Note: the PDK is modified. The flow below ran on ASAP7 with modified .lib files, in which the cells' delays, pin capacitances and power were randomly rescaled. The results are therefore not those of the original ASAP7. The other PDK files (.lef, .gds, wire RC) are unchanged.

--- config.mk ---
export PLATFORM = asap7
export DESIGN_NAME = plate_op_arbiter_flat
export DESIGN_NICKNAME = d
export VERILOG_FILES = /design/src/rtl/plate_op_arbiter_if.sv /design/src/rtl/plate_op_arbiter.sv /design/src/flat_wrapper.sv
export SDC_FILE = /design/constraint.sdc
export NUM_CORES = 1
export LEC_CHECK = 0
export ABC_AREA = 1
export BC_NLDM_LIB_FILES = /design/modified/asap7sc7p5t_AO_RVT_FF_nldm_211120.lib /design/modified/asap7sc7p5t_INVBUF_RVT_FF_nldm_220122.lib /design/modified/asap7sc7p5t_OA_RVT_FF_nldm_211120.lib /design/modified/asap7sc7p5t_SIMPLE_RVT_FF_nldm_211120.lib /design/modified/asap7sc7p5t_SEQ_RVT_FF_nldm_220123.lib
export BUFFER_PORTS_ARGS = -buffer_cell BUFx3_ASAP7_75t_R
export CELL_PAD_IN_SITES_DETAIL_PLACEMENT = 1
export CELL_PAD_IN_SITES_GLOBAL_PLACEMENT = 1
export CORE_UTILIZATION = 35
export CORNER = BC
export CTS_BUF_LIST = BUFx4_ASAP7_75t_R
export DETAILED_ROUTE_END_ITERATION = 10
export HOLD_SLACK_MARGIN = 6.0
export PLACE_DENSITY = 0.7
export SLEW_MARGIN = 20
export SYNTH_ARGS = -nofsm -noshare
export SYNTH_HDL_FRONTEND = slang
export SYNTH_SLANG_ARGS = --single-unit
--- constraint.sdc ---
# times in ps, capacitances in fF
create_clock -name clk_i -period 420 [get_ports clk_i]
set_input_delay 63 -clock clk_i [delete_from_list [all_inputs] [get_ports clk_i]]
set_output_delay 63 -clock clk_i [all_outputs]
set_load 0.5 [all_outputs]
--- src/rtl/plate_op_arbiter_if.sv ---
// Plate opcode port: the arbiter drives opcode/valid/yumi, the plate answers
// with ready (opcode accepted) and done (op finished, held until yumi).
interface plate_op_arbiter_if;
    logic [2:0] opcode;
    logic       opcode_v;
    logic       ready;
    logic       done;
    logic       yumi;

    modport master (output opcode, opcode_v, yumi, input ready, done);
    modport slave  (input opcode, opcode_v, yumi, output ready, done);
endinterface

--- src/rtl/plate_op_arbiter.sv ---
// Collects system, gravity and user move requests, grants one at a time by
// fixed priority (sys > gravity > user) and sequences the plate handshake
// IDLE -> ISSUE -> WAIT -> ACK, reporting each completion with its source.
module plate_op_arbiter #(
    parameter int max_drops_p = 3,
    parameter int timeout_p   = 1023
) (
    input  logic                       clk_i,
    input  logic                       reset_n_i,
    input  logic                       flush_i,
    input  logic                       sys_v_i,
    input  logic [1:0]                 sys_op_i,
    output logic                       sys_ready_o,
    input  logic                       tick_i,
    input  logic                       user_v_i,
    input  logic [1:0]                 user_op_i,
    output logic                       user_ready_o,
    plate_op_arbiter_if.master         plate,
    output logic                       done_o,
    output logic [1:0]                 done_src_o,
    output logic                       busy_o,
    output logic                       overflow_o,
    output logic                       error_o
);
    typedef enum logic [1:0] {S_IDLE, S_ISSUE, S_WAIT, S_ACK} state_e;
    typedef enum logic [2:0] {
        eNop, eMoveLeft, eMoveRight, eRotate, eMoveDown, eCommit, eCheck, eNew
    } opcode_e;

    localparam logic [1:0] SRC_SYS  = 2'd0;
    localparam logic [1:0] SRC_GRAV = 2'd1;
    localparam logic [1:0] SRC_USER = 2'd2;
    localparam logic [2:0] MAX_DROPS = 3'(max_drops_p);
    localparam int         CNT_W = $clog2(timeout_p + 1);
    // Last WAIT cycle before abort; the abort edge brings the count to timeout_p.
    localparam logic [CNT_W-1:0] TO_LAST = CNT_W'(timeout_p - 1);

    state_e           state_r;
    opcode_e          opc_r;
    logic             opc_v_r;
    logic [1:0]       src_r;
    logic             yumi_r;
    logic             done_r;
    logic [1:0]       done_src_r;
    logic             busy_r;
    logic             error_r;
    logic [CNT_W-1:0] wait_cnt_r;

    logic             sys_full_r;
    opcode_e          sys_opc_r;
    logic             user_full_r;
    opcode_e          user_opc_r;
    logic [2:0]       drops_r;
    logic             overflow_r;

    logic             sys_acc, sys_illegal, user_acc;
    logic             idle_grant, grant_sys, grant_grav, grant_user, grant_any;
    opcode_e          grant_op;
    logic [1:0]       grant_src;

    // Acceptance and fixed-priority grant; no grant while a flush is clearing the holders.
    always_comb begin
        sys_acc     = sys_v_i && !sys_full_r;
        sys_illegal = sys_acc && (sys_op_i == 2'd3);
        user_acc    = user_v_i && !user_full_r && (user_op_i != 2'd0);
        idle_grant  = (state_r == S_IDLE) && !flush_i;
        grant_sys   = idle_grant && sys_full_r;
        grant_grav  = idle_grant && !sys_full_r && (drops_r != 3'd0);
        grant_user  = idle_grant && !sys_full_r && (drops_r == 3'd0) && user_full_r;
        grant_any   = grant_sys || grant_grav || grant_user;
        grant_op    = eNop;
        grant_src   = SRC_SYS;
        if (grant_sys) begin
            grant_op  = sys_opc_r;
            grant_src = SRC_SYS;
        end else if (grant_grav) begin
            grant_op  = eMoveDown;
            grant_src = SRC_GRAV;
        end else if (grant_user) begin
            grant_op  = user_opc_r;
            grant_src = SRC_USER;
        end
    end

    // Request holders: two 1-entry buffers and the saturating drop counter.
    always_ff @(posedge clk_i or negedge reset_n_i) begin
        if (!reset_n_i) begin
            sys_full_r  <= 1'b0;
            sys_opc_r   <= eNop;
            user_full_r <= 1'b0;
            user_opc_r  <= eNop;
            drops_r     <= 3'd0;
            overflow_r  <= 1'b0;
        end else if (flush_i) begin
            sys_full_r  <= 1'b0;
            user_full_r <= 1'b0;
            drops_r     <= 3'd0;
        end else begin
            if (grant_sys) begin
                sys_full_r <= 1'b0;
            end else if (sys_acc && !sys_illegal) begin
                sys_full_r <= 1'b1;
                sys_opc_r  <= opcode_e'(3'd5 + {1'b0, sys_op_i});
            end
            if (grant_user) begin
                user_full_r <= 1'b0;
            end else if (user_acc) begin
                user_full_r <= 1'b1;
                user_opc_r  <= opcode_e'({1'b0, user_op_i});
            end
            // A tick that coincides with a grant decrement cancels it, even at saturation.
            case ({tick_i, grant_grav})
                2'b10: begin
                    if (drops_r == MAX_DROPS) overflow_r <= 1'b1;
                    else                      drops_r    <= drops_r + 3'd1;
                end
                2'b01:   drops_r <= drops_r - 3'd1;
                default: ;
            endcase
        end
    end

    // Handshake FSM; every plate-facing and status output is a register set on transitions.
    always_ff @(posedge clk_i or negedge reset_n_i) begin
        if (!reset_n_i) begin
            state_r    <= S_IDLE;
            opc_r      <= eNop;
            opc_v_r    <= 1'b0;
            src_r      <= SRC_SYS;
            yumi_r     <= 1'b0;
            done_r     <= 1'b0;
            done_src_r <= SRC_SYS;
            busy_r     <= 1'b0;
            error_r    <= 1'b0;
            wait_cnt_r <= '0;
        end else begin
            yumi_r     <= 1'b0;
            done_r     <= 1'b0;
            done_src_r <= SRC_SYS;
            if (sys_illegal) error_r <= 1'b1;
            case (state_r)
                S_IDLE: begin
                    if (grant_any) begin
                        state_r <= S_ISSUE;
                        opc_r   <= grant_op;
                        opc_v_r <= 1'b1;
                        src_r   <= grant_src;
                        busy_r  <= 1'b1;
                    end
                end
                S_ISSUE: begin
                    // A transfer on this edge has already happened, so ready wins over flush.
                    if (plate.ready) begin
                        state_r    <= S_WAIT;
                        opc_r      <= eNop;
                        opc_v_r    <= 1'b0;
                        wait_cnt_r <= '0;
                    end else if (flush_i) begin
                        state_r <= S_IDLE;
                        opc_r   <= eNop;
                        opc_v_r <= 1'b0;
                        busy_r  <= 1'b0;
                    end
                end
                S_WAIT: begin
                    wait_cnt_r <= wait_cnt_r + 1'b1;
                    if (plate.done) begin
                        state_r    <= S_ACK;
                        yumi_r     <= 1'b1;
                        done_r     <= 1'b1;
                        done_src_r <= src_r;
                    end else if (wait_cnt_r == TO_LAST) begin
                        state_r <= S_IDLE;
                        error_r <= 1'b1;
                        busy_r  <= 1'b0;
                    end
                end
                S_ACK: begin
                    state_r <= S_IDLE;
                    busy_r  <= 1'b0;
                end
                default: state_r <= S_IDLE;
            endcase
        end
    end

    assign plate.opcode   = opc_r;
    assign plate.opcode_v = opc_v_r;
    assign plate.yumi     = yumi_r;
    assign sys_ready_o    = !sys_full_r;
    assign user_ready_o   = !user_full_r;
    assign done_o         = done_r;
    assign done_src_o     = done_src_r;
    assign busy_o         = busy_r;
    assign overflow_o     = overflow_r;
    assign error_o        = error_r;
endmodule

--- src/flat_wrapper.sv ---
// flat-port wrapper written by rule: the top's interface ports become plain ports
module plate_op_arbiter_flat 
#(
    parameter int max_drops_p = 3,
    parameter int timeout_p   = 1023
)
  (clk_i, reset_n_i, flush_i, sys_v_i, sys_op_i, sys_ready_o, tick_i, user_v_i, user_op_i, user_ready_o, done_o, done_src_o, busy_o, overflow_o, error_o, plate_opcode, plate_opcode_v, plate_yumi, plate_ready, plate_done);
  plate_op_arbiter_if plate_i ();
  input  logic clk_i;
  input  logic reset_n_i;
  input  logic flush_i;
  input  logic sys_v_i;
  input  logic [1:0] sys_op_i;
  output logic sys_ready_o;
  input  logic tick_i;
  input  logic user_v_i;
  input  logic [1:0] user_op_i;
  output logic user_ready_o;
  output logic done_o;
  output logic [1:0] done_src_o;
  output logic busy_o;
  output logic overflow_o;
  output logic error_o;
  output wire logic [$bits(plate_i.opcode)-1:0] plate_opcode;
  output wire logic [$bits(plate_i.opcode_v)-1:0] plate_opcode_v;
  output wire logic [$bits(plate_i.yumi)-1:0] plate_yumi;
  input wire logic [$bits(plate_i.ready)-1:0] plate_ready;
  input wire logic [$bits(plate_i.done)-1:0] plate_done;
  assign plate_opcode = plate_i.opcode;
  assign plate_opcode_v = plate_i.opcode_v;
  assign plate_yumi = plate_i.yumi;
  assign plate_i.ready = plate_ready;
  assign plate_i.done = plate_done;
  plate_op_arbiter #(.max_drops_p(max_drops_p), .timeout_p(timeout_p)) u_core (.clk_i(clk_i), .reset_n_i(reset_n_i), .flush_i(flush_i), .sys_v_i(sys_v_i), .sys_op_i(sys_op_i), .sys_ready_o(sys_ready_o), .tick_i(tick_i), .user_v_i(user_v_i), .user_op_i(user_op_i), .user_ready_o(user_ready_o), .plate(plate_i), .done_o(done_o), .done_src_o(done_src_o), .busy_o(busy_o), .overflow_o(overflow_o), .error_o(error_o));
endmodule
--- asap7_excerpts/config.mk ---
# Excerpt of asap7/config.mk
# A value set with ?= is a default, which the design's own settings replace.
export DONT_USE_CELLS          = *x1p*_ASAP7* *xp*_ASAP7*
export DONT_USE_CELLS          += SDF* ICG*
export IO_PLACER_H             ?= M4
export IO_PLACER_V             ?= M5
export PLACE_DENSITY ?= 0.60
export MIN_ROUTING_LAYER       ?= M2
export MIN_CLK_ROUTING_LAYER   ?= M4
export MAX_ROUTING_LAYER       ?= M7
--- asap7_excerpts/tech.lef ---
# Excerpt of asap7/lef/asap7_tech_1x_201209.lef
LAYER M2
  TYPE ROUTING ;
  DIRECTION HORIZONTAL ;
  WIDTH 0.018 ;
  PITCH 0.045 0.036 ;
END M2
LAYER M3
  TYPE ROUTING ;
  DIRECTION VERTICAL ;
  PITCH 0.036 ;
  WIDTH 0.018 ;
END M3
LAYER M4
  TYPE ROUTING ;
  DIRECTION HORIZONTAL ;
  PITCH 0.048 ;
  WIDTH 0.024 ;
END M4
LAYER M5
  TYPE ROUTING ;
  DIRECTION VERTICAL ;
  PITCH 0.048 ;
  WIDTH 0.024 ;
END M5
LAYER M6
  TYPE ROUTING ;
  DIRECTION HORIZONTAL ;
  PITCH 0.064 ;
  WIDTH 0.032 ;
END M6
LAYER M7
  TYPE ROUTING ;
  DIRECTION VERTICAL ;
  PITCH 0.064 ;
  WIDTH 0.032 ;
  TYPE ROUTING ;
  DIRECTION VERTICAL ;
END M7
# Excerpt of asap7/lef/asap7sc7p5t_28_R_1x_220121a.lef
SITE asap7sc7p5t
  CLASS CORE ;
  SIZE 0.054 BY 0.270 ;
END asap7sc7p5t
--- asap7_excerpts/setRC.tcl ---
# Excerpt of asap7/setRC.tcl
# Resistance in kohm and capacitance in fF, per um of wire. Final timing uses extracted values instead.
set_layer_rc -layer M2 -resistance 4.62311E-02 -capacitance 1.84542E-01
set_layer_rc -layer M3 -resistance 3.63251E-02 -capacitance 1.53955E-01
set_layer_rc -layer M4 -resistance 2.03083E-02 -capacitance 1.89434E-01
set_layer_rc -layer M5 -resistance 1.93005E-02 -capacitance 1.71593E-01
set_layer_rc -layer M6 -resistance 1.18619E-02 -capacitance 1.76146E-01
set_layer_rc -layer M7 -resistance 1.25311E-02 -capacitance 1.47030E-01
set_wire_rc -signal -resistance 3.23151E-02 -capacitance 1.73323E-01
set_wire_rc -clock -resistance 5.13971E-02 -capacitance 1.44549E-01
--- asap7_excerpts/modified/cells.lib ---
/* modified .lib (not the original values) */
/* Excerpt of the modified library that the flow read. Cells: for some kinds of gate, the type with
   the most instances after synthesis (run 1). Some cells of the worst setup path after layout (run
   1) are included. Delay tables are given for some arcs of that path, cut to the rows and columns
   near its slews and loads. The other tables are samples, cut to their first index points. Units
   and nominal conditions, the same in each file, are given once. Everything else is left out. */
/* /design/modified/asap7sc7p5t_AO_RVT_FF_nldm_211120.lib (modified) */
library (asap7sc7p5t_AO_RVT_FF_nldm_211120) {
  delay_model : table_lookup;
  capacitive_load_unit (1,ff);
  leakage_power_unit : "1pW";
  time_unit : "1ps";
  voltage_unit : "1V";
  nom_voltage : 0.77;
  lu_table_template (delay_template_7x7_x1) {
    variable_1 : input_net_transition;
    variable_2 : total_output_net_capacitance;
  }
  cell (AO21x1_ASAP7_75t_R) {
    area : 0.08748;
    leakage_power () {
      value : 99.2383;
    }
    pin (Y) {
      direction : output;
      function : "(A1 * A2) + (B)";
      timing () {
        related_pin : "A1";
        timing_sense : positive_unate;
        timing_type : combinational;
        cell_rise (delay_template_7x7_x1) {
          index_1 ("5, 10, 20");
          index_2 ("0.72, 1.44");
          values ( \
            "20.181, 23.904", \
            "21.618, 25.347", \
            "23.9971, 27.7944" \
          );
        }
      }
    }
    pin (A1) {
      direction : input;
      capacitance : 0.595208;
    }
    pin (A2) {
      direction : input;
      capacitance : 0.608806;
    }
    pin (B) {
      direction : input;
      capacitance : 0.609084;
    }
  }
}
/* /design/modified/asap7sc7p5t_INVBUF_RVT_FF_nldm_220122.lib (modified) */
library (asap7sc7p5t_INVBUF_RVT_FF_nldm_211120) {
  lu_table_template (delay_template_7x7_x1) {
    variable_1 : input_net_transition;
    variable_2 : total_output_net_capacitance;
  }
  cell (BUFx3_ASAP7_75t_R) {
    area : 0.08748;
    pin (Y) {
      direction : output;
      function : "A";
      timing () {
        related_pin : "A";
        timing_sense : positive_unate;
        timing_type : combinational;
        cell_fall (delay_template_7x7_x1) {
          index_1 ("20, 40, 80");
          index_2 ("1.44, 2.88");
          values ( \
            "27.1663, 29.7549", \
            "34.5456, 37.3415", \
            "44.9477, 47.9756" \
          );
        }
      }
    }
    pin (A) {
      direction : input;
      capacitance : 0.81141;
    }
  }
  cell (BUFx6f_ASAP7_75t_R) {
    area : 0.1458;
    leakage_power () {
      value : 618.404;
    }
    pin (Y) {
      direction : output;
      function : "A";
    }
    pin (A) {
      direction : input;
      capacitance : 1.5598;
    }
  }
  cell (INVx1_ASAP7_75t_R) {
    area : 0.04374;
    leakage_power () {
      value : 47.6197;
    }
    pin (Y) {
      direction : output;
      function : "!A";
      timing () {
        related_pin : "A";
        timing_sense : negative_unate;
        timing_type : combinational;
        cell_rise (delay_template_7x7_x1) {
          index_1 ("5, 10, 20");
          index_2 ("0.72, 1.44, 2.88");
          values ( \
            "5.19954, 7.1766, 11.048", \
            "6.6792, 8.86013, 12.7141", \
            "8.7732, 11.6701, 16.235" \
          );
        }
      }
    }
    pin (A) {
      direction : input;
      capacitance : 0.711065;
    }
  }
}
/* /design/modified/asap7sc7p5t_OA_RVT_FF_nldm_211120.lib (modified) */
library (asap7sc7p5t_OA_RVT_FF_nldm_211120) {
  lu_table_template (delay_template_7x7_x1) {
    variable_1 : input_net_transition;
    variable_2 : total_output_net_capacitance;
  }
  cell (OAI21x1_ASAP7_75t_R) {
    area : 0.11664;
    leakage_power () {
      value : 163.919;
    }
    pin (Y) {
      direction : output;
      function : "(!A1 * !A2) + (!B)";
      timing () {
        related_pin : "A1";
        timing_sense : negative_unate;
        timing_type : combinational;
        cell_rise (delay_template_7x7_x1) {
          index_1 ("5, 10, 20");
          index_2 ("0.72, 1.44");
          values ( \
            "9.68261, 12.1159", \
            "11.5945, 13.9896", \
            "14.7852, 17.7476" \
          );
        }
      }
    }
    pin (A1) {
      direction : input;
      capacitance : 1.51184;
    }
    pin (A2) {
      direction : input;
      capacitance : 1.31628;
    }
    pin (B) {
      direction : input;
      capacitance : 1.68225;
    }
  }
}
/* /design/modified/asap7sc7p5t_SIMPLE_RVT_FF_nldm_211120.lib (modified) */
library (asap7sc7p5t_SIMPLE_RVT_FF_nldm_250407) {
  lu_table_template (delay_template_7x7) {
    variable_1 : input_net_transition;
    variable_2 : total_output_net_capacitance;
  }
  power_lut_template (power_template_7x7) {
    variable_1 : input_transition_time;
    variable_2 : total_output_net_capacitance;
  }
  cell (AND2x2_ASAP7_75t_R) {
    area : 0.08748;
    cell_leakage_power : 217.507;
    leakage_power () {
      value : 217.507;
    }
    pin (Y) {
      direction : output;
      function : "(A * B)";
      timing () {
        related_pin : "A";
        timing_sense : positive_unate;
        timing_type : combinational;
        cell_rise (delay_template_7x7) {
          index_1 ("5, 10, 20");
          index_2 ("1.44, 2.88");
          values ( \
            "22.2829, 26.0984", \
            "23.7702, 27.5821", \
            "26.4246, 30.2567" \
          );
        }
      }
    }
    pin (A) {
      direction : input;
      capacitance : 0.63339;
    }
    pin (B) {
      direction : input;
      capacitance : 0.646252;
    }
  }
  cell (NAND2x1_ASAP7_75t_R) {
    area : 0.08748;
    cell_leakage_power : 159.92;
    leakage_power () {
      value : 159.92;
    }
    pin (Y) {
      direction : output;
      function : "(!A) + (!B)";
      timing () {
        related_pin : "A";
        timing_sense : negative_unate;
        timing_type : combinational;
        cell_rise (delay_template_7x7) {
          index_1 ("5, 10");
          index_2 ("0.72, 1.44");
          values ( \
            "7.28964, 9.17177", \
            "8.83034, 10.7237" \
          );
        }
      }
      internal_power () {
        related_pin : "B";
        rise_power (power_template_7x7) {
          index_1 ("5, 10, 20");
          index_2 ("0.72, 1.44, 2.88");
          values ( \
            "0.375538, 0.410585, 0.442652", \
            "0.342513, 0.37292, 0.408287", \
            "0.330838, 0.349028, 0.373432" \
          );
        }
      }
    }
    pin (A) {
      direction : input;
      capacitance : 1.30557;
    }
    pin (B) {
      direction : input;
      capacitance : 1.30747;
    }
  }
  cell (NOR2x1_ASAP7_75t_R) {
    area : 0.08748;
    cell_leakage_power : 100.92;
    leakage_power () {
      value : 100.92;
    }
    pin (Y) {
      direction : output;
      function : "(!A * !B)";
      timing () {
        related_pin : "A";
        timing_sense : negative_unate;
        timing_type : combinational;
        cell_rise (delay_template_7x7) {
          index_1 ("5, 10, 20");
          index_2 ("0.72, 1.44");
          values ( \
            "6.72714, 8.60009", \
            "7.93548, 9.86821", \
            "9.49221, 11.7966" \
          );
        }
      }
      internal_power () {
        related_pin : "B";
        rise_power (power_template_7x7) {
          index_1 ("5, 10");
          index_2 ("0.72, 1.44, 2.88");
          values ( \
            "0.646882, 0.661832, 0.673855", \
            "0.630261, 0.642659, 0.658997" \
          );
        }
      }
    }
    pin (A) {
      direction : input;
      capacitance : 1.23107;
    }
    pin (B) {
      direction : input;
      capacitance : 1.24773;
    }
  }
  cell (OR4x1_ASAP7_75t_R) {
    area : 0.10206;
    cell_leakage_power : 150.921;
    leakage_power () {
      value : 150.921;
    }
    pin (Y) {
      direction : output;
      function : "(A) + (B) + (C) + (D)";
      timing () {
        related_pin : "A";
        timing_sense : positive_unate;
        timing_type : combinational;
        cell_rise (delay_template_7x7) {
          index_1 ("5, 10, 20");
          index_2 ("0.72, 1.44, 2.88");
          values ( \
            "12.8884, 15.5496, 20.5403", \
            "14.73, 17.3943, 22.3996", \
            "17.2685, 19.9859, 25.0339" \
          );
        }
      }
    }
    pin (A) {
      direction : input;
      capacitance : 0.663499;
    }
    pin (B) {
      direction : input;
      capacitance : 0.619781;
    }
    pin (C) {
      direction : input;
      capacitance : 0.618457;
    }
    pin (D) {
      direction : input;
      capacitance : 0.636747;
    }
  }
  cell (TIEHIx1_ASAP7_75t_R) {
    area : 0.04374;
    cell_leakage_power : 1.21078;
    leakage_power () {
      value : 1.21078;
    }
    pin (H) {
      direction : output;
      function : "1";
    }
  }
  cell (XNOR2x2_ASAP7_75t_R) {
    area : 0.16038;
    cell_leakage_power : 392.087;
    leakage_power () {
      value : 392.087;
    }
    pin (Y) {
      direction : output;
      function : "(A * B) + (!A * !B)";
      timing () {
        related_pin : "A";
        timing_sense : non_unate;
        timing_type : combinational;
        cell_rise (delay_template_7x7) {
          index_1 ("5, 10, 20");
          index_2 ("1.44, 2.88, 5.76");
          values ( \
            "19.9059, 22.0826, 25.9906", \
            "21.0151, 23.197, 27.101", \
            "22.9564, 25.1355, 29.0496" \
          );
        }
      }
    }
    pin (A) {
      direction : input;
      capacitance : 1.00648;
    }
    pin (B) {
      direction : input;
      capacitance : 0.943336;
    }
  }
}
/* /design/modified/asap7sc7p5t_SEQ_RVT_FF_nldm_220123.lib (modified) */
library (asap7sc7p5t_SEQ_RVT_FF_nldm_220123) {
  lu_table_template (delay_template_7x7) {
    variable_1 : input_net_transition;
    variable_2 : total_output_net_capacitance;
  }
  power_lut_template (passive_power_template_7x1) {
    variable_1 : input_transition_time;
  }
  cell (DFFASRHQNx1_ASAP7_75t_R) {
    area : 0.37908;
    leakage_power () {
      value : 373.715;
    }
    pin (QN) {
      direction : output;
      function : "IQN";
      timing () {
        related_pin : "CLK";
        timing_sense : non_unate;
        timing_type : rising_edge;
        cell_fall (delay_template_7x7) {
          index_1 ("10, 20, 40");
          index_2 ("5.76, 11.52");
          values ( \
            "56.7664, 71.9909", \
            "59.5154, 74.7373", \
            "63.5779, 78.8091" \
          );
        }
      }
    }
    pin (CLK) {
      direction : input;
      capacitance : 0.62894;
      internal_power () {
        when : "(!D * !RESETN * !SETN * !QN)";
        rise_power (passive_power_template_7x1) {
          index_1 ("5, 10");
          values ( \
            "0.525165, 0.517566" \
          );
        }
      }
    }
    pin (D) {
      direction : input;
      capacitance : 0.779286;
    }
    pin (RESETN) {
      direction : input;
      capacitance : 1.00364;
    }
    pin (SETN) {
      direction : input;
      capacitance : 1.45558;
    }
    ff (IQN,IQNN) {
      clear : "!SETN";
      clocked_on : "CLK";
      next_state : "!D";
      preset : "!RESETN";
    }
  }
}
The following results are with the modified .lib, not the original.
# Word-level counts from Yosys, hierarchy flattened
# Cells that the tools add are included.
[totals]
register_bits = 34
out_inout_bits = 13
[op_classes]
n_mux = 43
addsub = 4
bitwise = 3
eq_ne = 17
reduce_logical = 35
[op_table]
columns = ["cell", "n"]
rows = [
  ["2-bit 2-to-1 mux", 11],
  ["3-bit 2-to-1 mux", 7],
  ["10-bit case mux with 2 select lines", 1],
  ["1-bit 2-to-1 mux", 18],
  ["3-bit AND reduction", 5],
  ["3-bit case mux with 2 select lines", 2],
  ["3-bit nonzero test", 4],
  ["1-bit logical AND", 11],
  ["10-bit by 1-bit adder with 10-bit output (second input constant)", 1],
  ["10-bit equality test (second input constant)", 1],
  ["10-bit 2-to-1 mux", 1],
  ["2-bit equality test (second input constant)", 4],
  ["2-bit != test (second input constant)", 4],
  ["2-bit case mux with 4 select lines", 1],
  ["3-bit != test (second input constant)", 2],
  ["2-bit AND reduction", 3],
  ["2-bit nonzero test", 3],
  ["5-bit AND reduction", 1],
  ["2-bit by 1-bit equality test with 1-bit output (second input constant)", 2],
  ["1-bit logical NOT", 4],
  ["2-bit by 1-bit != test with 1-bit output (second input constant)", 2],
  ["1-bit case mux with 4 select lines", 1],
  ["3-bit by 1-bit adder with 3-bit output (second input constant)", 1],
  ["3-bit by 2-bit adder with 3-bit output (first input constant)", 1],
  ["8 further kinds", 11],
]

# Longest topological paths before layout
# Gate-level depths: netlist (run 1).
[logic_depth]
word_depth = 10
mapped_depth = 11

# Worst setup path before layout (run 1)
# No wires, ideal clock.
[synth_path]
path_type = "input to register"
startpoint = "input port flush_i"
endpoint = "register u_core.opc_v_r, in the netlist u_core.plate.opcode_v"
required_ps = 405.2
arrival_ps = 206.6
cell_stages = 8
n_path_buf = 1
setup_slack_ps = 198.5
setup_ps = 14.8
cell_sequence = "BUFx6f -> INVx5 -> AND2x2 -> NAND2x1 -> AND2x2 -> NAND2x2 -> NAND2x1 -> NAND2x1"
[synth_via]
elab_chain_len = 8
word_cells_on_any_way = 12
cone_classes = "eq/ne (2); reduce/logical (10)"
[synth_rtl]
columns = ["item", "line_no", "source"]
rows = [
  ["from (decl)", "flat_wrapper.sv:11", "input logic flush_i;"],
  ["1-bit logical NOT", "plate_op_arbiter.sv:66", "idle_grant = (state_r == S_IDLE) && !flush_i;"],
  ["1-bit logical AND", "plate_op_arbiter.sv:66", ""],
  ["1-bit logical AND", "plate_op_arbiter.sv:68, plate_op_arbiter.sv:69", ""],
  ["1-bit logical AND, on equally long branches", "plate_op_arbiter.sv:68, plate_op_arbiter.sv:69", ""],
  ["1-bit logical OR or 1-bit logical AND (tied branches)", "plate_op_arbiter.sv:70, plate_op_arbiter.sv:69", ""],
  ["1-bit logical OR", "plate_op_arbiter.sv:70", "grant_any = grant_sys || grant_grav || grant_user;"],
  ["2-bit by 1-bit != test with 1-bit output (no line)", "n/a", ""],
  ["3-bit AND reduction (no line) (*)", "n/a", ""],
  ["to (signal assigned)", "plate_op_arbiter.sv:128", "opc_v_r <= 1'b0;"],
  ["to (signal assigned)", "plate_op_arbiter.sv:146", "opc_v_r <= 1'b1;"],
  ["to (signal assigned)", "plate_op_arbiter.sv:156", "opc_v_r <= 1'b0;"],
  ["to (decl)", "plate_op_arbiter.sv:40", "logic opc_v_r;"],
]
# Mark *: on every way between the ends. The rest lies on a longest branch, timed or not.
# A chain may end at the register's enable or synchronous reset.

# Worst setup path after layout (run 1)
[layout_path]
startpoint = "register u_core.sys_full_r"
endpoint = "output port sys_ready_o"
[layout_via]
elab_chain_len = 1
[layout_rtl]
columns = ["item", "line_no", "source"]
rows = [
  ["from (decl)", "plate_op_arbiter.sv:49", "logic sys_full_r;"],
  ["from (signal assigned)", "plate_op_arbiter.sv:88", "sys_full_r <= 1'b0;"],
  ["from (signal assigned)", "plate_op_arbiter.sv:95", "sys_full_r <= 1'b0;"],
  ["from (signal assigned)", "plate_op_arbiter.sv:100", "sys_full_r <= 1'b0;"],
  ["1-bit logical NOT", "plate_op_arbiter.sv:190", "assign sys_ready_o = !sys_full_r;"],
  ["to (decl)", "flat_wrapper.sv:14", "output logic sys_ready_o;"],
]
# No other way between the ends.

# Use of the excerpt's cells after synthesis (run 1)
[synth_cells_by_type]
columns = ["cell_type", "n", "area_um2"]
rows = [
  ["NAND2x1", 45, 3.937],
  ["INVx1", 35, 1.531],
  ["DFFASRHQNx1", 34, 12.889],
  ["NOR2x1", 23, 2.012],
  ["OAI21x1", 10, 1.166],
  ["AO21x1", 6, 0.525],
  ["OR4x1", 5, 0.510],
  ["AND2x2", 5, 0.437],
  ["XNOR2x2", 3, 0.481],
  ["BUFx6f", 3, 0.437],
  ["TIEHIx1", 1, 0.044],
  ["types not in the excerpt (18)", 52, 6.444],
  ["all cells", 222, 30.414],
]

# Worst setup path after layout (run 1), arc by arc
# With extracted wires. A load is pins plus wire; the timer also models wire resistance, so a delay can differ from the table's value at that load.
[layout_launch]
path_type = "register to output"
launch_clock_arrival_ps = 70.3
[layout_path_arcs]
columns = ["cell_type", "pins", "edge_in_out", "wire_delay_in_ps", "input_transition_ps", "fanout", "load_cap_fF", "arc_delay_ps"]
rows = [
  ["DFFASRHQNx1", "CLK to QN", "rise to fall", 0.0, 27.9, 8, 10.70, 73.3],
  ["BUFx3", "A to Y", "fall to fall", 0.4, 66.5, 1, 0.60, 39.7],
]
[layout_capture]
arrival_ps = 183.8
required_ps = 357.0
setup_slack_ps = 173.2

The following results are with the modified .lib, not the original.
==> impl_metrics.ini, run 1 <==
[floorplan]
initial_core_util_pct = 35.7
core_um2 = 85.3
rows = 34
io_pins = 25
die-area_um2 = 128
die_x_um = 11.3
dieHeight_um = 11.3

[detailed_routing]
wl_m3_um = 256
ant_nets = 0
vias = 1956
wl_m2_um = 229
routed_via_density = 5.56
first_iter_violations = 24
drc = 0
drt_wl_total_um = 531
wl_m4_um = 28
dr.pass1.iters = 2
wl_per_cell_um = 1.51

[clocking]
cts_buffers = 5
htree_levels = 2
clk_path_buf_depth = 2
cts_setup_buffers = 0
cts_sinks = 34
clk_pin_slew_ps = 28
cts_tree = built
clock_latency_ps = 72
clock-root-buffer = BUFx4
cts_resized = 0
ctsHoldBuffers = 0

[setup_path]
worstPathBufferInverterCount = 1
r2r-end = u_core.plate.opcode[0]$_DFFE_PN0P_
critical_path_required_ps = 357
path_depth = 1
crit_slowest_cell = DFFASRHQNx1
crit_arrival_ps = 184
crit_start = u_core.sys_full_r$_DFFE_PN0P_
cpPeakStageDelay_ps = 73
cp-end-kind = output port
setup.worst_path.start_class = flop
worst-r2r-cell-count = 11
path_max_fanout = 8
ff2ff_setup_slack_ps = 182
crit_family = flip-flops
endpoint = sys_ready_o
worstSetupPathType = flop to output port
regToRegStartpoint = u_core.state_r[1]$_DFFE_PN0P_
path_cells = BUFx3

[sta]
hold_viol_final = 0
period_share_pct = 58.8
tightest_slew_ps = 162
drv_slew = 0
rsz0062_at_grt = no
max-slew-margin-rel_pct = 49.5
period_needed_ps = 247
setup_violations = 0
fin_skew_ps = 4.84
fmax_ghz = 4.05
tns_ps = 0
holdWs_ps = 10.4

[logic_synthesis]
ys_seq_elements = 34
syn-cell-area_um2 = 30.4
synthCells = 222
yosysWarnings = 1
syn_area_per_cell_um2 = 0.137
ys_types = 29
ys_seq_area_share_pct = 42.4

[layout]
fin_nets = 295
n_fill_cell = 581
area.sequential_um2 = 12.9
diodes = 0
final_util_pct = 42.5
area_delta_synth_final_pct = 19.2
drive_gt1_share_pct = 26.4
multi_input_area_um2 = 14.9

[place]
place.gp.congestion = 0.521
io_buffers = 24
dpl.hpwl_um = 422

[power]
seqPwrFrac_pct = 41.6
internal_power_mw = 0.443
leakagePower_nw = 36.4
sw_frac_of_total_pct = 39.4
clkPwrFrac_pct = 11.8
p_per_area_nw_per_um2 = 20200
comb_power_share_pct = 46.5
ir_worst_vdd_uv = 3920
p_switching_mw = 0.288

[outcome]
status = finished clean

[flow_run]
cap_violations = 0

[grt]
grt_max_degree = 35
grt_pass1_wl_um = 914
grt_usage_pct = 5.68
overflow = 0
grt_pass1_vias = 1958

[hold_path]
holdCritPathClass = input port to flop
==> cell families (layout without fill, tap and decap cells) <==
group,count (synthesis),count (layout),synth area share [%]
AO/OA/AOI/OAI,35,35,12.9
XOR/XNOR,6,6,3.16
buffers and inverters,47,76,8.49
flip-flops,34,34,42.4
other,1,34,0.144
AND/OR/NAND/NOR,99,99,32.9
==> area by class of cell <==
type | instances | area share, %
multi-input cells | 140 | 41.1
flip-flops and latches | 34 | 35.6
repair buffers | 25 | 5.99
inverters | 43 | 5.71
well taps | 68 | 5.47
tie cells | 34 | 4.10
clock buffers | 6 | 1.69
clock inverters | 2 | 0.362
==> layout by cell type (no fill, tap or decap) <==
cell          n
AND2x2        5
BUFx4         6
NOR2x1       23
BUFx2         1
OR2x2         1
AO22x1        1
BUFx3        24
DFFASRHQNx1  34
AO32x1        2
OAI22x1       4
AO21x1        6
OR4x1         5
NAND2x2       4
NOR3x1        4
INVx2         6
INVx5         1
AOI21x1       1
INVx1        35
OAI21x1      10
INVx3         3
NAND3x2       1
NAND3x1       2
OA21x2       10
AND3x1        2
XOR2x2        3
NOR2x2        7
NAND2x1      45
TIEHIx1      34
AOI22x1       1
XNOR2x2       3
==> how the worst min path moves through the flow <==
stage,slack (ps),startpoint,end,cells after the start
after floorplan,36,u_core.sys_opc_r[2]$_DFFE_PN0P_,u_core.sys_opc_r[2]$_DFFE_PN0P_,1
after global placement,39,u_core.sys_opc_r[2]$_DFFE_PN0P_,u_core.sys_opc_r[2]$_DFFE_PN0P_,1
after detailed placement,38,u_core.sys_opc_r[2]$_DFFE_PN0P_,u_core.sys_opc_r[2]$_DFFE_PN0P_,1
after CTS,7,user_op_i[1],u_core.user_opc_r[1]$_DFFE_PN0P_,3
after global routing,8,user_op_i[0],u_core.user_opc_r[0]$_DFFE_PN0P_,3
final,10,user_op_i[0],u_core.user_opc_r[0]$_DFFE_PN0P_,3
==> state kept, by name, summed over array words and instances (netlist names) <==
| signal | count |
|---|---|
| u_core.wait_cnt_r | 10 |
| u_core.drops_r | 3 |
| u_core.plate.opcode | 3 |
| u_core.sys_opc_r | 3 |
| u_core.done_src_o | 2 |
| u_core.src_r | 2 |
| u_core.state_r | 2 |
| u_core.user_opc_r | 2 |
| u_core.busy_o | 1 |
| u_core.error_o | 1 |
| u_core.overflow_o | 1 |
| u_core.plate.opcode_v | 1 |
| u_core.plate.yumi | 1 |
| u_core.sys_full_r | 1 |
| u_core.user_full_r | 1 |
==> power by group through the flow <==
stage / Clock [mW] / Sequential [mW] / Combinational (mW)
floorplan: 0 / 0.303 / 0.301
global route: 0.0913 / 0.308 / 0.358
finish: 0.0866 / 0.304 / 0.340
detailed placement: 0 / 0.310 / 0.342
global placement: 0 / 0.309 / 0.339
CTS: 0.0891 / 0.305 / 0.343
==> cell usage after synthesis <==
library cell	number	share of area (%)
NOR3x1	4	2.1
OAI21x1	10	3.8
OR4x1	5	1.7
NOR2x2	7	3.4
NAND3x1	2	1.1
INVx5	1	0.34
AND2x2	5	1.4
AND3x1	2	0.58
BUFx2	1	0.24
XNOR2x2	3	1.6
NAND2x2	4	1.9
TIEHIx1	1	0.14
OAI22x1	4	1.9
INVx1	35	5.0
AO21x1	6	1.7
NOR2x1	23	6.6
NAND2x1	45	13
XOR2x2	3	1.6
OR2x2	1	0.29
DFFASRHQNx1	34	42
AOI22x1	1	0.48
INVx2	5	0.96
NAND3x2	1	0.96
AO22x1	1	0.43
INVx3	2	0.48
BUFx6f	3	1.4
AOI21x1	1	0.38
OA21x2	10	3.4
AO32x1	2	0.77
==> per-stage QoR <==
stage,worst slack [ps],instances,power [mW],instance area (um2)
2_1_floorplan,199,255,0.603,31.9
3_3_place_gp,179,343,0.649,35.4
3_5_place_dp,175,343,0.652,35.4
4_1_cts,170,351,0.737,36.2
5_1_grt,168,352,0.757,36.2
6_report,173,352,0.731,36.2
==> metal layers <==
layer | global-route usage [%] | share of wire [%] | up-vias
M1 | - | - | 768
M2 | 13.2 | 43 | 1114
M3 | 11.1 | 48 | 58
M4 | 1.64 | 5.3 | 16
M5 | 1.83 | 3.2 | 0
M6 | 0 | 0 | 0
M7 | 0 | 0 | -
No activity file was read; power rests on OpenSTA's default activity.
==> run 2: changes to the inputs <==
--- a/config.mk
+++ b/config.mk
@@ -15,7 +15,7 @@
 export CTS_BUF_LIST = BUFx4_ASAP7_75t_R
 export DETAILED_ROUTE_END_ITERATION = 10
 export HOLD_SLACK_MARGIN = 6.0
-export PLACE_DENSITY = 0.7
+export PLACE_DENSITY = 0.72
 export SLEW_MARGIN = 20
 export SYNTH_ARGS = -nofsm -noshare
 export SYNTH_HDL_FRONTEND = slang
==> constraint.sdc (replaced) <==
# times in ps, capacitances in fF
create_clock -name clk_i -period 219 [get_ports clk_i]
set_input_delay 32.85 -clock clk_i [delete_from_list [all_inputs] [get_ports clk_i]]
set_output_delay 32.85 -clock clk_i [all_outputs]
set_load 0.5 [all_outputs]
The following results are with the modified .lib, not the original.
==> run 2 against run 1 <==
Compared with the run above: clock skew up 0.091 ps; critical path depth did not move; utilization grew 2.8 points; sequential share of layout area shrank 2.2 points; critical endpoint unchanged; hold slack worse by 3.4 ps; combinational power increased by 110%; setup slack worse by 170 ps; routed wire length up 2.1%; non-clock buffer count increased by 29; cell count increased by 8.2%.
==> impl_metrics.ini, run 2 (synthesis results as in run 1) <==
[layout]
final_common_cell = NAND2x1
largest_register = u_core.wait_cnt_r
drive_gt1_share_pct = 33.5
diodes = 0
multi_input_area_um2 = 14.9
area.sequential_um2 = 12.9
finalNonFillerCells = 381
layout_common_cells = NAND2x1, BUFx3, INVx1
fin_nets = 324
area_delta_synth_final_pct = 26.9
n_fill_cell = 601
largest_reg_flops = 10

[setup_path]
crit_arrival_ps = 185
endpoint = sys_ready_o
path_depth = 1
cp-end-kind = output port
regToRegStartpoint = u_core.state_r[0]$_DFFE_PN0P_
r2r-end = u_core.plate.opcode[0]$_DFFE_PN0P_
worstPathBufferInverterCount = 1
path_max_fanout = 8
crit_family = flip-flops
critical_path_required_ps = 186
cpPeakStageDelay_ps = 71
worstSetupPathType = flop to output port
crit_slowest_cell = DFFASRHQNx1
worst-r2r-cell-count = 11
setup.worst_path.start_class = flop
crit_start = u_core.sys_full_r$_DFFE_PN0P_
ff2ff_setup_slack_ps = 6
path_cells = BUFx3

[clocking]
cts_buffers = 5
clock_latency_ps = 73
cts_tree = built
cts_sinks = 34
clk_path_buf_depth = 2
htree_levels = 2
clock-root-buffer = BUFx4
clk_pin_slew_ps = 32

[place]
io_buffers = 24
place.gp.congestion = 0.527
dpl.hpwl_um = 429
dp_cells = 357

[floorplan]
initial_core_util_pct = 35.7
core_um2 = 85.3
rows = 34
die_x_um = 11.3
io_pins = 25
die-area_um2 = 128
dieHeight_um = 11.3

[sta]
max-slew-margin-rel_pct = 50.8
period_share_pct = 99.7
drv_slew = 0
fin_skew_ps = 4.93
rsz0062_at_grt = yes
tightest_slew_ps = 157
setup_violations = 0
tns_ps = 0
fmax_ghz = 4.58
period_needed_ps = 218
hold_viol_final = 0

[detailed_routing]
wl_per_cell_um = 1.42
ant_nets = 0
dr.pass1.iters = 3
drt_wl_total_um = 542
vias = 2037
routed_via_density = 5.35
first_iter_violations = 28
drc = 0

[grt]
grt_usage_pct = 5.75
grt_max_degree = 35
grt_pass1_vias = 2041
grt_pass1_wl_um = 931
overflow = 0

[hold_path]
holdCritPathClass = input port to flop

[power]
p_switching_mw = 0.571
power_mw = 1.47
comb_power_share_pct = 49.3
ir_worst_vdd_uv = 8540
seqPwrFrac_pct = 39.1
p_per_area_nw_per_um2 = 38000
internal_power_mw = 0.897
clkPwrFrac_pct = 11.7
sw_frac_of_total_pct = 38.9
leakagePower_nw = 41.4

[flow_run]
cap_violations = 0

[outcome]
status = finished clean
## run 2: area by class of cell
cell class | instances | share of cell area, %
clock buffers | 5 | 1.32
clock inverters | 3 | 0.604
inverters | 43 | 5.36
multi-input cells | 140 | 38.6
flip-flops and latches | 34 | 33.4
well taps | 68 | 5.14
tie cells | 34 | 3.85
repair buffers | 54 | 11.7
## run 2: power groups by stage
stage | Clock, mW | Sequential, mW | Combinational [mW]
after CTS | 0.174 | 0.575 | 0.725
after floorplan | 0 | 0.580 | 0.577
after global placement | 0 | 0.584 | 0.716
after global routing | 0.180 | 0.581 | 0.760
final | 0.171 | 0.574 | 0.723
after detailed placement | 0 | 0.586 | 0.717
## run 2: worst min-delay path by stage
stage	from	endpoint	slack, ps	cells after the start
after detailed placement	u_core.sys_opc_r[2]$_DFFE_PN0P_	u_core.sys_opc_r[2]$_DFFE_PN0P_	39	1
after CTS	sys_op_i[0]	u_core.sys_opc_r[1]$_DFFE_PN0P_	7	4
after global placement	u_core.sys_opc_r[2]$_DFFE_PN0P_	u_core.sys_opc_r[2]$_DFFE_PN0P_	39	1
after global routing	sys_op_i[0]	u_core.sys_opc_r[1]$_DFFE_PN0P_	6	4
after floorplan	reset_n_i	u_core.busy_o$_DFFE_PN0P_	16	0
final	plate_done	u_core.plate.yumi$_DFF_PN0_	7	4
## run 2: per-stage QoR
step	area, um2	hold slack (ps)	util, %	worst slack [ps]
finish	38.6	6.96	45.3	0.676
global route	38.6	6.50	45.3	-4.84
global placement	36.7	39.1	43.0	8.46
detailed placement	36.7	39.1	43.0	7.89
floorplan	31.9	16.3	-	5.63
CTS	38.3	6.93	45.0	-1.31
## run 2: timing repair
action                                 4_1_cts  5_1_grt
hold buffers                                13        1
setup buffers                                0        2
endpoints found under the hold margin       43        1
gates resized for setup                      0        1
pin swaps                                    0        6
setup endpoints to repair                    1       12
## run 2: metal layers
| layer | wire length [um] | GRT usage [%] |
|---|---|---|
| M7 | 0 | 0 |
| M6 | 0 | 0 |
| M5 | 17 | 1.93 |
| M4 | 32 | 1.80 |
| M3 | 264 | 11.0 |
| M2 | 227 | 13.5 |
==> run 3: changes to the inputs <==
--- a/config.mk
+++ b/config.mk
@@ -14,6 +14,7 @@
 export CORNER = BC
 export CTS_BUF_LIST = BUFx4_ASAP7_75t_R
 export DETAILED_ROUTE_END_ITERATION = 10
+export GPL_TIMING_DRIVEN = 0
 export HOLD_SLACK_MARGIN = 6.0
 export PLACE_DENSITY = 0.72
 export SLEW_MARGIN = 20
The following results are with the modified .lib, not the original.
==> run 3 against run 2 <==
Compared with the run above: the flow now finishes with violations (negative setup slack); combinational power rose by 2.9%; setup slack worse by 6.2 ps; largest power group unchanged; utilization grew 0.26 points; sequential share of layout area is 0.19 points lower; critical endpoint is now u_core.plate.opcode[1]$_DFFE_PN0P_; critical path depth up 10; register-to-register slack got worse by 11 ps.
==> impl_metrics.ini, run 3 (synthesis results as in run 1) <==
[sta]
holdWs_ps = 8.09
setup_violations = 4
period_share_pct = 103
fmax_ghz = 4.45
hold_viol_final = 0
fin_skew_ps = 4.86
drv_slew = 0
tns_ps = -19.4
rsz0062_at_grt = yes
max-slew-margin-rel_pct = 51.5
worst_slack_ps = -5.52
tightest_slew_ps = 155
period_needed_ps = 225

[detailed_routing]
wl_per_cell_um = 1.41
wl_m2_um = 215
top_layer = M5
wl_m4_um = 31
routed_via_density = 5.34
ant_nets = 0
vias = 2031
dr.pass1.iters = 3
first_iter_violations = 18
wl_m3_um = 271
drc = 0
drt_wl_total_um = 534

[clocking]
cts_tree = built
clock-root-buffer = BUFx4
clk_pin_slew_ps = 29
cts_sinks = 34
clock_latency_ps = 72
cts_buffers = 5
htree_levels = 2
clk_path_buf_depth = 2

[setup_path]
crit_slowest_cell = DFFASRHQNx1
path_cells = NAND2x2, NOR2x2, NAND2x1, NOR2x1, NOR2x2, NAND2x2, NOR2x2, INVx3, NAND2x2, NAND2x1, NAND2x1
ff2ff_setup_slack_ps = -6
path_max_fanout = 5
critical_path_required_ps = 277
setup.worst_path.start_class = flop
cpPeakStageDelay_ps = 60
cp-end-kind = flop
worstSetupPathType = flop to flop
crit_arrival_ps = 282

[layout]
final_common_cell = NAND2x1
n_fill_cell = 574
largest_register = u_core.wait_cnt_r
area_delta_synth_final_pct = 27.7
final_util_pct = 45.5
layout_common_cells = NAND2x1, INVx1, BUFx3, DFFASRHQNx1, TIEHIx1
fin_nets = 323
finalNonFillerCells = 380
diodes = 0
largest_reg_flops = 10
drive_gt1_share_pct = 33.0

[grt]
overflow = 0
grt_pass1_vias = 2087
grt_pass1_wl_um = 904
grt_usage_pct = 5.51
grt_max_degree = 35

[place]
pre_cts_slack_ps = -11.4
place.gp.congestion = 0.530
dpl.hpwl_um = 407
dp_cells = 346
io_buffers = 23

[floorplan]
dieHeight_um = 11.3
rows = 34
die_x_um = 11.3
core_um2 = 85.3
die-area_um2 = 128
io_pins = 25
initial_core_util_pct = 35.7

[power]
ir_worst_vdd_uv = 9590
leakagePower_nw = 42.1
p_per_area_nw_per_um2 = 38300

[hold_path]
holdCritPathClass = input port to flop

[outcome]
status = finished, violations left
violations = negative setup slack

[flow_run]
cap_violations = 0
==> run 3: changes by cell type in the layout (fill, tap and decap cells not counted) <==
| cell | before | now |
|---|---|---|
| BUFx3 | 40 | 34 |
| BUFx4 | 5 | 6 |
| BUFx6f | 0 | 5 |
| INVx2 | 6 | 5 |
| INVx4 | 0 | 1 |
| INVx5 | 2 | 1 |
| OR4x1 | 4 | 5 |
| OR4x2 | 1 | 0 |
==> run 3: critical path: cells and delay by family, from the launching register on <==
family	cells	cell delay, ps
AND/OR/NAND/NOR	10	136
flip-flops	1	60
buffers and inverters	1	9
==> run 3: per-layer routing <==
| metal | vias up | GRT usage (%) |
|---|---|---|
| M2 | 1135 | 12.1 |
| M3 | 54 | 11.3 |
| M4 | 17 | 1.38 |
| M1 | 825 | - |
| M5 | 0 | 2.10 |
| M7 | - | 0 |
| M6 | 0 | 0 |
==> run 3: worst paths after layout <==
path	start	to	cells past startpoint
hold / removal	flush_i	u_core.plate.opcode[1]$_DFFE_PN0P_	4
setup / recovery	u_core.state_r[1]$_DFFE_PN0P_	u_core.plate.opcode[1]$_DFFE_PN0P_	11
hold reg to reg	u_core.sys_opc_r[2]$_DFFE_PN0P_	u_core.sys_opc_r[2]$_DFFE_PN0P_	1
max in group asynchronous	reset_n_i	u_core.plate.opcode_v$_DFFE_PN0P_	2
min in group asynchronous	reset_n_i	u_core.sys_full_r$_DFFE_PN0P_	2
setup reg to reg	u_core.state_r[1]$_DFFE_PN0P_	u_core.plate.opcode[1]$_DFFE_PN0P_	11
==> run 3: power by group <==
| group | internal (mW) | switching (mW) | total (mW) | leakage [nW] |
|---|---|---|---|---|
| Sequential | 0.487 | 0.0908 | 0.577 | 7.37 |
| Clock | 0.0703 | 0.0963 | 0.167 | 1.20 |
| Combinational | 0.358 | 0.385 | 0.744 | 33.6 |
==> run 3: layout make-up <==
class | count | area (um2) | share of cell area [%]
Multi-Input combinational cell | 140 | 14.9 | 38.4
Sequential cell | 34 | 12.9 | 33.2
Timing Repair Buffer | 50 | 4.36 | 11.2
Inverter | 43 | 2.10 | 5.41
Tap cell | 68 | 1.98 | 5.11
Tie cell | 34 | 1.49 | 3.83
Clock buffer | 6 | 0.612 | 1.58
Buffer | 3 | 0.365 | 0.939
Clock inverter | 2 | 0.131 | 0.338
==> run 3: what timing repair did <==
| action | in CTS | in global routing |
|---|---|---|
| cloned | 0 | 0 |
| setup buffers | 8 | 6 |
| hold endpoints to repair | 49 | 0 |
| pin swaps | 9 | 5 |
| hold buffers | 13 | 0 |
| gates resized for setup | 2 | 2 |
| setup endpoints to repair | 10 | 14 |
==> run 3: metrics by stage <==
stage / area [um2] / total power [mW]
2_1_floorplan: 31.9 / 1.16
3_3_place_gp: 35.9 / 1.25
3_5_place_dp: 35.9 / 1.25
4_1_cts: 38.1 / 1.46
5_1_grt: 38.8 / 1.54
6_report: 38.8 / 1.49
